==> config.mk <==
export PLATFORM = asap7
export DESIGN_NAME = wb_queue
export DESIGN_NICKNAME = d
export VERILOG_FILES = /design/src/rtl/wb_queue.sv
export SDC_FILE = /design/constraint.sdc
export NUM_CORES = 1
export LEC_CHECK = 0
export BUFFER_PORTS_ARGS = -buffer_cell BUFx2_ASAP7_75t_R
export CELL_PAD_IN_SITES_DETAIL_PLACEMENT = 1
export CELL_PAD_IN_SITES_GLOBAL_PLACEMENT = 1
export CORE_AREA = 1 1 20.2 20.4
export CORNER = BC
export CTS_CLUSTER_DIAMETER = 15
export DETAILED_ROUTE_END_ITERATION = 7
export DIE_AREA = 0 0 21.2 21.4
export PLACE_DENSITY_LB_ADDON = 0.1
export SLEW_MARGIN = 20
export SYNTH_ARGS = -nofsm -noshare
export SYNTH_HDL_FRONTEND = slang
export SYNTH_SLANG_ARGS = --single-unit
==> constraint.sdc <==
# times in ps, capacitances in fF
create_clock -name clk -period 670 [get_ports clk]
set_input_delay 33.5 -clock clk [delete_from_list [all_inputs] [get_ports clk]]
set_output_delay 33.5 -clock clk [all_outputs]
set_load 5 [all_outputs]
==> src/rtl/wb_queue.sv <==
// Writeback queue: merges load and ALU results into one register-file write port,
// in acceptance order, and answers decode-stage hazard queries against pending writes.
module wb_queue #(
  parameter int unsigned n     = 32,
  parameter int unsigned r     = 7,
  parameter int unsigned DEPTH = 4
) (
  input  logic         clk,
  input  logic         rst_n,
  input  logic         memValid,
  input  logic [r-1:0] memReg,
  input  logic [n-1:0] memData,
  output logic         memReady,
  input  logic         aluValid,
  input  logic [r-1:0] aluReg,
  input  logic [n-1:0] aluData,
  output logic         aluReady,
  output logic         regWrite,
  output logic [r-1:0] writeReg,
  output logic [n-1:0] writeData,
  input  logic [r-1:0] lookupReg,
  output logic         lookupHit,
  output logic         full,
  output logic         empty
);

  localparam int unsigned AW = (DEPTH > 1) ? $clog2(DEPTH) : 1;
  localparam int unsigned CW = AW + 1;

  logic [r-1:0]  regs_q [DEPTH];
  logic [n-1:0]  data_q [DEPTH];
  logic [AW-1:0] head_q, head_d;
  logic [AW-1:0] tail_q, tail_d;
  logic [CW-1:0] count_q, count_d;
  logic          reg_write_q, reg_write_d;
  logic [r-1:0]  write_reg_q, write_reg_d;
  logic [n-1:0]  write_data_q, write_data_d;

  logic          mem_push, alu_push, pop;
  logic [CW-1:0] n_push;
  logic [AW-1:0] alu_idx;
  logic [AW-1:0] off;

  // Readiness looks only at registered count; mem owns the last free slot.
  always_comb begin
    memReady = (count_q < CW'(DEPTH));
    aluReady = (count_q < CW'(DEPTH - 1)) ||
               ((count_q == CW'(DEPTH - 1)) && !memValid);
    full     = (count_q == CW'(DEPTH));
    empty    = (count_q == '0);
  end

  always_comb begin
    mem_push     = memValid && memReady;
    alu_push     = aluValid && aluReady;
    pop          = (count_q != '0);
    n_push       = CW'(mem_push) + CW'(alu_push);
    count_d      = count_q + n_push - CW'(pop);
    tail_d       = tail_q + AW'(n_push);
    head_d       = head_q + AW'(pop);
    alu_idx      = mem_push ? (tail_q + AW'(1)) : tail_q;
    reg_write_d  = pop;
    write_reg_d  = write_reg_q;
    write_data_d = write_data_q;
    if (pop) begin
      write_reg_d  = regs_q[head_q];
      write_data_d = data_q[head_q];
    end
  end

  // Storage is not reset; validity is defined by head/count alone.
  always_ff @(posedge clk) begin
    if (mem_push) begin
      regs_q[tail_q] <= memReg;
      data_q[tail_q] <= memData;
    end
    if (alu_push) begin
      regs_q[alu_idx] <= aluReg;
      data_q[alu_idx] <= aluData;
    end
  end

  always_ff @(posedge clk or negedge rst_n) begin
    if (!rst_n) begin
      head_q       <= '0;
      tail_q       <= '0;
      count_q      <= '0;
      reg_write_q  <= 1'b0;
      write_reg_q  <= '0;
      write_data_q <= '0;
    end else begin
      head_q       <= head_d;
      tail_q       <= tail_d;
      count_q      <= count_d;
      reg_write_q  <= reg_write_d;
      write_reg_q  <= write_reg_d;
      write_data_q <= write_data_d;
    end
  end

  assign regWrite  = reg_write_q;
  assign writeReg  = write_reg_q;
  assign writeData = write_data_q;

  // Hazard hit: any live slot (offset from head below count) or the write in flight.
  always_comb begin
    off       = '0;
    lookupHit = reg_write_q && (write_reg_q == lookupReg);
    for (int unsigned i = 0; i < DEPTH; i++) begin
      off = AW'(i) - head_q;
      if ((CW'(off) < count_q) && (regs_q[i] == lookupReg)) lookupHit = 1'b1;
    end
  end

endmodule

==> flow_summary.html <==
<table>
<tr><th>Metric</th><th>Value</th></tr>
<tr><th colspan="2">STA</th></tr>
<tr><td>Timing-limited maximum frequency</td><td>between 2000 and 2500 MHz</td></tr>
<tr><td>Final setup vio count</td><td>0</td></tr>
<tr><td>Period utilization</td><td>66.10%</td></tr>
<tr><td>Summed negative setup slack over all endpoints</td><td>0 ps</td></tr>
<tr><td>Final critical path time including I/O delays and setup</td><td>roughly 440 ps</td></tr>
<tr><td>Unrepaired setup endpoints after global routing</td><td>false</td></tr>
<tr><td>Worst-case headroom to the max-slew limit</td><td>22.55%</td></tr>
<tr><td>Number of hold-slack violations in the final timing report</td><td>0</td></tr>
<tr><td>Final hold slack</td><td>2.698 ps</td></tr>
<tr><td>Total count of max-transition violations in the final report</td><td>0</td></tr>
<tr><td>Transition time of the tightest slew-check pin</td><td>247.8 ps</td></tr>
<tr><td>Clock skew after layout</td><td>4.396 ps</td></tr>
<tr><th colspan="2">CTS</th></tr>
<tr><td>Clock tree from TritonCTS</td><td>done</td></tr>
<tr><td>Number of clock buffers inserted by TritonCTS</td><td>25</td></tr>
<tr><td>Clock root buffer master</td><td>BUFx4_ASAP7_75t_R</td></tr>
<tr><td>Clk Latency, worst-skew pair</td><td>71 ps</td></tr>
<tr><td>Total number of clock tree sinks</td><td>between 200 and 250</td></tr>
<tr><td>Bufs on Longest Clock Path</td><td>3</td></tr>
<tr><td>Number of setup buffers added after CTS</td><td>0</td></tr>
<tr><td>Total number of H-tree levels</td><td>1</td></tr>
<tr><td>Clk slew on worst S/H paths</td><td>~12 ps</td></tr>
<tr><th colspan="2">Min path</th></tr>
<tr><td>Type of the most critical hold path</td><td>primary input to asynchronous set/reset pin</td></tr>
<tr><th colspan="2">Route</th></tr>
<tr><td>DRC violations left</td><td>0</td></tr>
<tr><td>Vias post-DR</td><td>about 13000</td></tr>
<tr><td>Total Wirelength</td><td>~4.3 mm</td></tr>
<tr><td>Vias per cell</td><td>~7.4</td></tr>
<tr><td>Count of TritonRoute iterations in the first routing pass</td><td>4</td></tr>
<tr><td>Drt initial violations</td><td>between 200 and 250</td></tr>
<tr><td>Post-route ant nets</td><td>0</td></tr>
<tr><td>Wirelength per Cell</td><td>2.500 um</td></tr>
<tr><th colspan="2">Worst setup path</th></tr>
<tr><td>Arrival time worst endpoint</td><td>approximately 500 ps</td></tr>
<tr><td>Startpoint type of the worst setup path</td><td>register</td></tr>
<tr><td>Cell count of the worst reg-to-reg path</td><td>7</td></tr>
<tr><td>Largest delay share family, worst path</td><td>simple AND/OR/NAND/NOR gates</td></tr>
<tr><td>Slowest cell on the critical path</td><td>OR2x2_ASAP7_75t_R</td></tr>
<tr><td>Critical path type</td><td>register to register</td></tr>
<tr><td>Critical R2R Launch</td><td>count_q[2]</td></tr>
<tr><td>Critical Path Sink Type</td><td>register</td></tr>
<tr><td>Cell chain of the critical path</td><td>NAND2x1 &gt; AO21x1 &gt; INVx2 &gt; FAx1 &gt; OR2x2 &gt; BUFx3 &gt; OA21x2</td></tr>
<tr><td>Slowest Stage Delay on Critical Path</td><td>92 ps</td></tr>
<tr><td>Setup slack of the worst register-to-register path</td><td>~230 ps</td></tr>
<tr><td>Largest driver fanout on the critical path</td><td>62</td></tr>
<tr><td>Critical path data required time</td><td>between 700 and 800 ps</td></tr>
<tr><td>CP bufs+invs</td><td>2</td></tr>
<tr><td>Destination of the worst register-to-register timing path</td><td>data_q[3][25]</td></tr>
<tr><th colspan="2">Placement</th></tr>
<tr><td>Half-perimeter wire length of the detailed placement result</td><td>between 2 and 3 mm</td></tr>
<tr><td>Number of buffers inserted by port buffering</td><td>about 130</td></tr>
<tr><td>Placer's final routability congestion estimate</td><td>~0.54</td></tr>
<tr><th colspan="2">GRT</th></tr>
<tr><td>Via count of the first global-routing pass</td><td>~12000</td></tr>
<tr><td>Aggregate global routing overflow</td><td>0</td></tr>
<tr><td>Largest net degree at the start of global routing</td><td>82</td></tr>
<tr><td>Global router's overall resource usage</td><td>between 10 and 15%</td></tr>
<tr><td>Wire length of the first global-routing pass</td><td>6.391 mm</td></tr>
<tr><th colspan="2">Synth</th></tr>
<tr><td>Biggest area contributors in the synthesized netlist</td><td>DFFHQNx1_ASAP7_75t_R (28%), OA21x2_ASAP7_75t_R (12%), DFFASRHQNx1_ASAP7_75t_R (11%)</td></tr>
<tr><td>Cell count after synthesis</td><td>around 1300</td></tr>
<tr><td>Mean Syn Cell Area</td><td>0.1267 um2</td></tr>
<tr><td>Largest area contributor in the synthesized netlist</td><td>DFFHQNx1_ASAP7_75t_R</td></tr>
<tr><td>Area share of the largest cell type after synthesis</td><td>27.92%</td></tr>
<tr><td>Post-synth cell types</td><td>35</td></tr>
<tr><td>Sequential area share after synthesis</td><td>between 30% and 40%</td></tr>
<tr><td>Mapped cell area</td><td>~160 um2</td></tr>
<tr><td>Synthesis Warnings</td><td>1</td></tr>
<tr><td>Number of storage elements in the synthesis netlist</td><td>about 200</td></tr>
<tr><th colspan="2">Die</th></tr>
<tr><td>Height of the die</td><td>21.40 um</td></tr>
<tr><td>Die width</td><td>around 21 um</td></tr>
<tr><td>Die Outline Area</td><td>453.7 um2</td></tr>
<tr><td>Number of ports placed on the die boundary</td><td>approximately 130</td></tr>
<tr><td>Initial Util</td><td>44.34%</td></tr>
<tr><td>CORE AREA</td><td>367.5 um2</td></tr>
<tr><td>Cell Rows</td><td>just over 70</td></tr>
<tr><th colspan="2">Job</th></tr>
<tr><td>Max-cap viol count</td><td>0</td></tr>
<tr><th colspan="2">Power</th></tr>
<tr><td>Standby leakage power</td><td>112.0 nW</td></tr>
<tr><td>Largest vdd supply drop</td><td>between 4000 and 5000 uV</td></tr>
<tr><td>Power per Cell Area</td><td>18080 mW/mm2</td></tr>
<tr><th colspan="2">Status</th></tr>
<tr><td>Run status</td><td>finished, final reports clean</td></tr>
<tr><th colspan="2">Layout</th></tr>
<tr><td>Final layout net count</td><td>roughly 1700</td></tr>
<tr><td>Share of cells above drive strength 1</td><td>between 40% and 50%</td></tr>
<tr><td>Syn-to-layout area delta</td><td>16.75%</td></tr>
<tr><td>Count of inserted antenna diode cells</td><td>0</td></tr>
</table>
[cells in the mapped netlist (all sizes together)]
| master | number |
|---|---|
| FA | 2 |
| OR2 | 42 |
| OA21 | 197 |
| AO21 | 125 |
| AND3 | 3 |
| AND2 | 42 |
| AOI22 | 1 |
| AND5 | 4 |
| AO221 | 40 |
| NAND3 | 1 |
| OA211 | 80 |
| OR3 | 41 |
| OR4 | 2 |
| AOI221 | 1 |
| OAI21 | 1 |
| DFFHQN | 156 |
| AND4 | 4 |
| OR5 | 1 |
| MAJ | 2 |
| XNOR2 | 12 |
| XOR2 | 27 |
| NOR2 | 84 |
| AOI21 | 2 |
| BUF | 113 |
| NAND2 | 127 |
| INV | 128 |
| TIEHI | 1 |
| DFFASRHQN | 47 |
[report_power, final]
part | leakage, nW | internal (mW) | switching [mW]
Combinational | 78.4 | 1.09 | 0.863
Sequential | 28.6 | 0.913 | 0.182
Clock | 4.96 | 0.217 | 0.171
[per-stage QoR]
| stage | area, um2 | setup slack (ps) | power (mW) | util [%] | instances |
|---|---|---|---|---|---|
| floorplan | 164.9 | 364.7 | 2.782 | - | 1332 |
| global placement | 170.9 | 235.3 | 2.970 | 46.51 | 1504 |
| detailed placement | 172.2 | 228.3 | 3.003 | 46.87 | 1513 |
| CTS | 188.0 | 232.3 | 3.431 | 51.17 | 1690 |
| global route | 190.2 | 214.4 | 3.550 | 51.76 | 1720 |
| finish | 190.2 | 227.1 | 3.440 | 51.76 | 1720 |
[worst register-to-register path, stage delays in order (launching register included)]
cell,delay (ps)
DFFASRHQNx1_ASAP7_75t_R,83
NAND2x1_ASAP7_75t_R,37
AO21x1_ASAP7_75t_R,23
INVx2_ASAP7_75t_R,54
FAx1_ASAP7_75t_R,54
OR2x2_ASAP7_75t_R,92
BUFx3_ASAP7_75t_R,67
OA21x2_ASAP7_75t_R,25
[registers in the layout (all words and copies together) (netlist names)]
| register | flops |
|---|---|
| writeReg | 7 |
| regs_q | 28 |
| count_q | 3 |
| head_q | 2 |
| tail_q | 2 |
| writeData | 32 |
| data_q | 128 |
| regWrite | 1 |
[worst max-delay path by stage]
stage	startpoint	end	slack [ps]	cells past startpoint
floorplan	count_q[2]	data_q[3][17]	365	10
global placement	count_q[2]	data_q[3][25]	235	7
detailed placement	count_q[2]	data_q[3][25]	228	7
CTS	count_q[2]	data_q[3][25]	232	7
global route	count_q[2]	data_q[3][25]	214	7
finish	count_q[2]	data_q[3][25]	227	7
[final cells by class]
class | instances | area [um2]
inverter | 128 | 5.642
timing repair buffer | 316 | 23.95
tap | 142 | 4.141
fill | 2656 | 177.3
clock buffer | 43 | 6.036
tie | 47 | 2.056
sequential | 203 | 63.31
multi-input combinational | 841 | 85.09
[layout by cell type, fill, tap and decap left out]
cell and count:
INVx2_ASAP7_75t_R 1, DFFHQNx1_ASAP7_75t_R 156, AND2x2_ASAP7_75t_R 42, OR2x2_ASAP7_75t_R 42, OA211x2_ASAP7_75t_R 80, NOR2x2_ASAP7_75t_R 2, MAJx2_ASAP7_75t_R 2, NAND2x1_ASAP7_75t_R 125
AOI221x1_ASAP7_75t_R 1, BUFx6f_ASAP7_75t_R 11, BUFx3_ASAP7_75t_R 8, OR5x1_ASAP7_75t_R 1, BUFx12_ASAP7_75t_R 1, OAI21x1_ASAP7_75t_R 1, INVx3_ASAP7_75t_R 1, BUFx4_ASAP7_75t_R 3
AND4x1_ASAP7_75t_R 3, XNOR2x2_ASAP7_75t_R 12, INVx1_ASAP7_75t_R 126, AO21x1_ASAP7_75t_R 125, AO221x1_ASAP7_75t_R 40, XOR2x2_ASAP7_75t_R 27, OR3x1_ASAP7_75t_R 41, NAND3x1_ASAP7_75t_R 1
FAx1_ASAP7_75t_R 2, TIEHIx1_ASAP7_75t_R 47, DFFASRHQNx1_ASAP7_75t_R 47, AND3x1_ASAP7_75t_R 3, AOI22x1_ASAP7_75t_R 1, OR4x1_ASAP7_75t_R 2, BUFx8_ASAP7_75t_R 23, AOI21x1_ASAP7_75t_R 2
AND5x1_ASAP7_75t_R 4, NOR2x1_ASAP7_75t_R 82, BUFx2_ASAP7_75t_R 306, NAND2x2_ASAP7_75t_R 2, BUFx4f_ASAP7_75t_R 7, AND4x2_ASAP7_75t_R 1, OA21x2_ASAP7_75t_R 197
[metal layers]
layer  vias to the layer above  track usage, %  routed length (um)  part of all wire [%]
M7                           -               0                   0                     0
M6                           0               0                   0                     0
M5                           0           1.841                 100                   2.3
M4                         115           2.134                 306                   7.1
M3                         604           23.56                2120                    49
M2                        7208           25.91                1773                    41
M1                        4815               -                   -                     -
[cell families after synthesis]
group / after synthesis / share of synthesized area, %
buffers and inverters: 241 / 8.940
other: 1 / 0.02685
AND/OR/NAND/NOR: 351 / 19.14
AO/OA/AOI/OAI: 447 / 28.79
flip-flops: 203 / 38.85
adder cells (fa/ha/maj): 4 / 0.4116
XOR/XNOR: 39 / 3.839
[timing repair]
| action | in CTS | in global routing |
|---|---|---|
| hold buffers | 134 | 30 |
| hold endpoints to repair | 162 | 26 |
| resized for setup | 0 | 0 |
(Power assumes the default switching activity.)
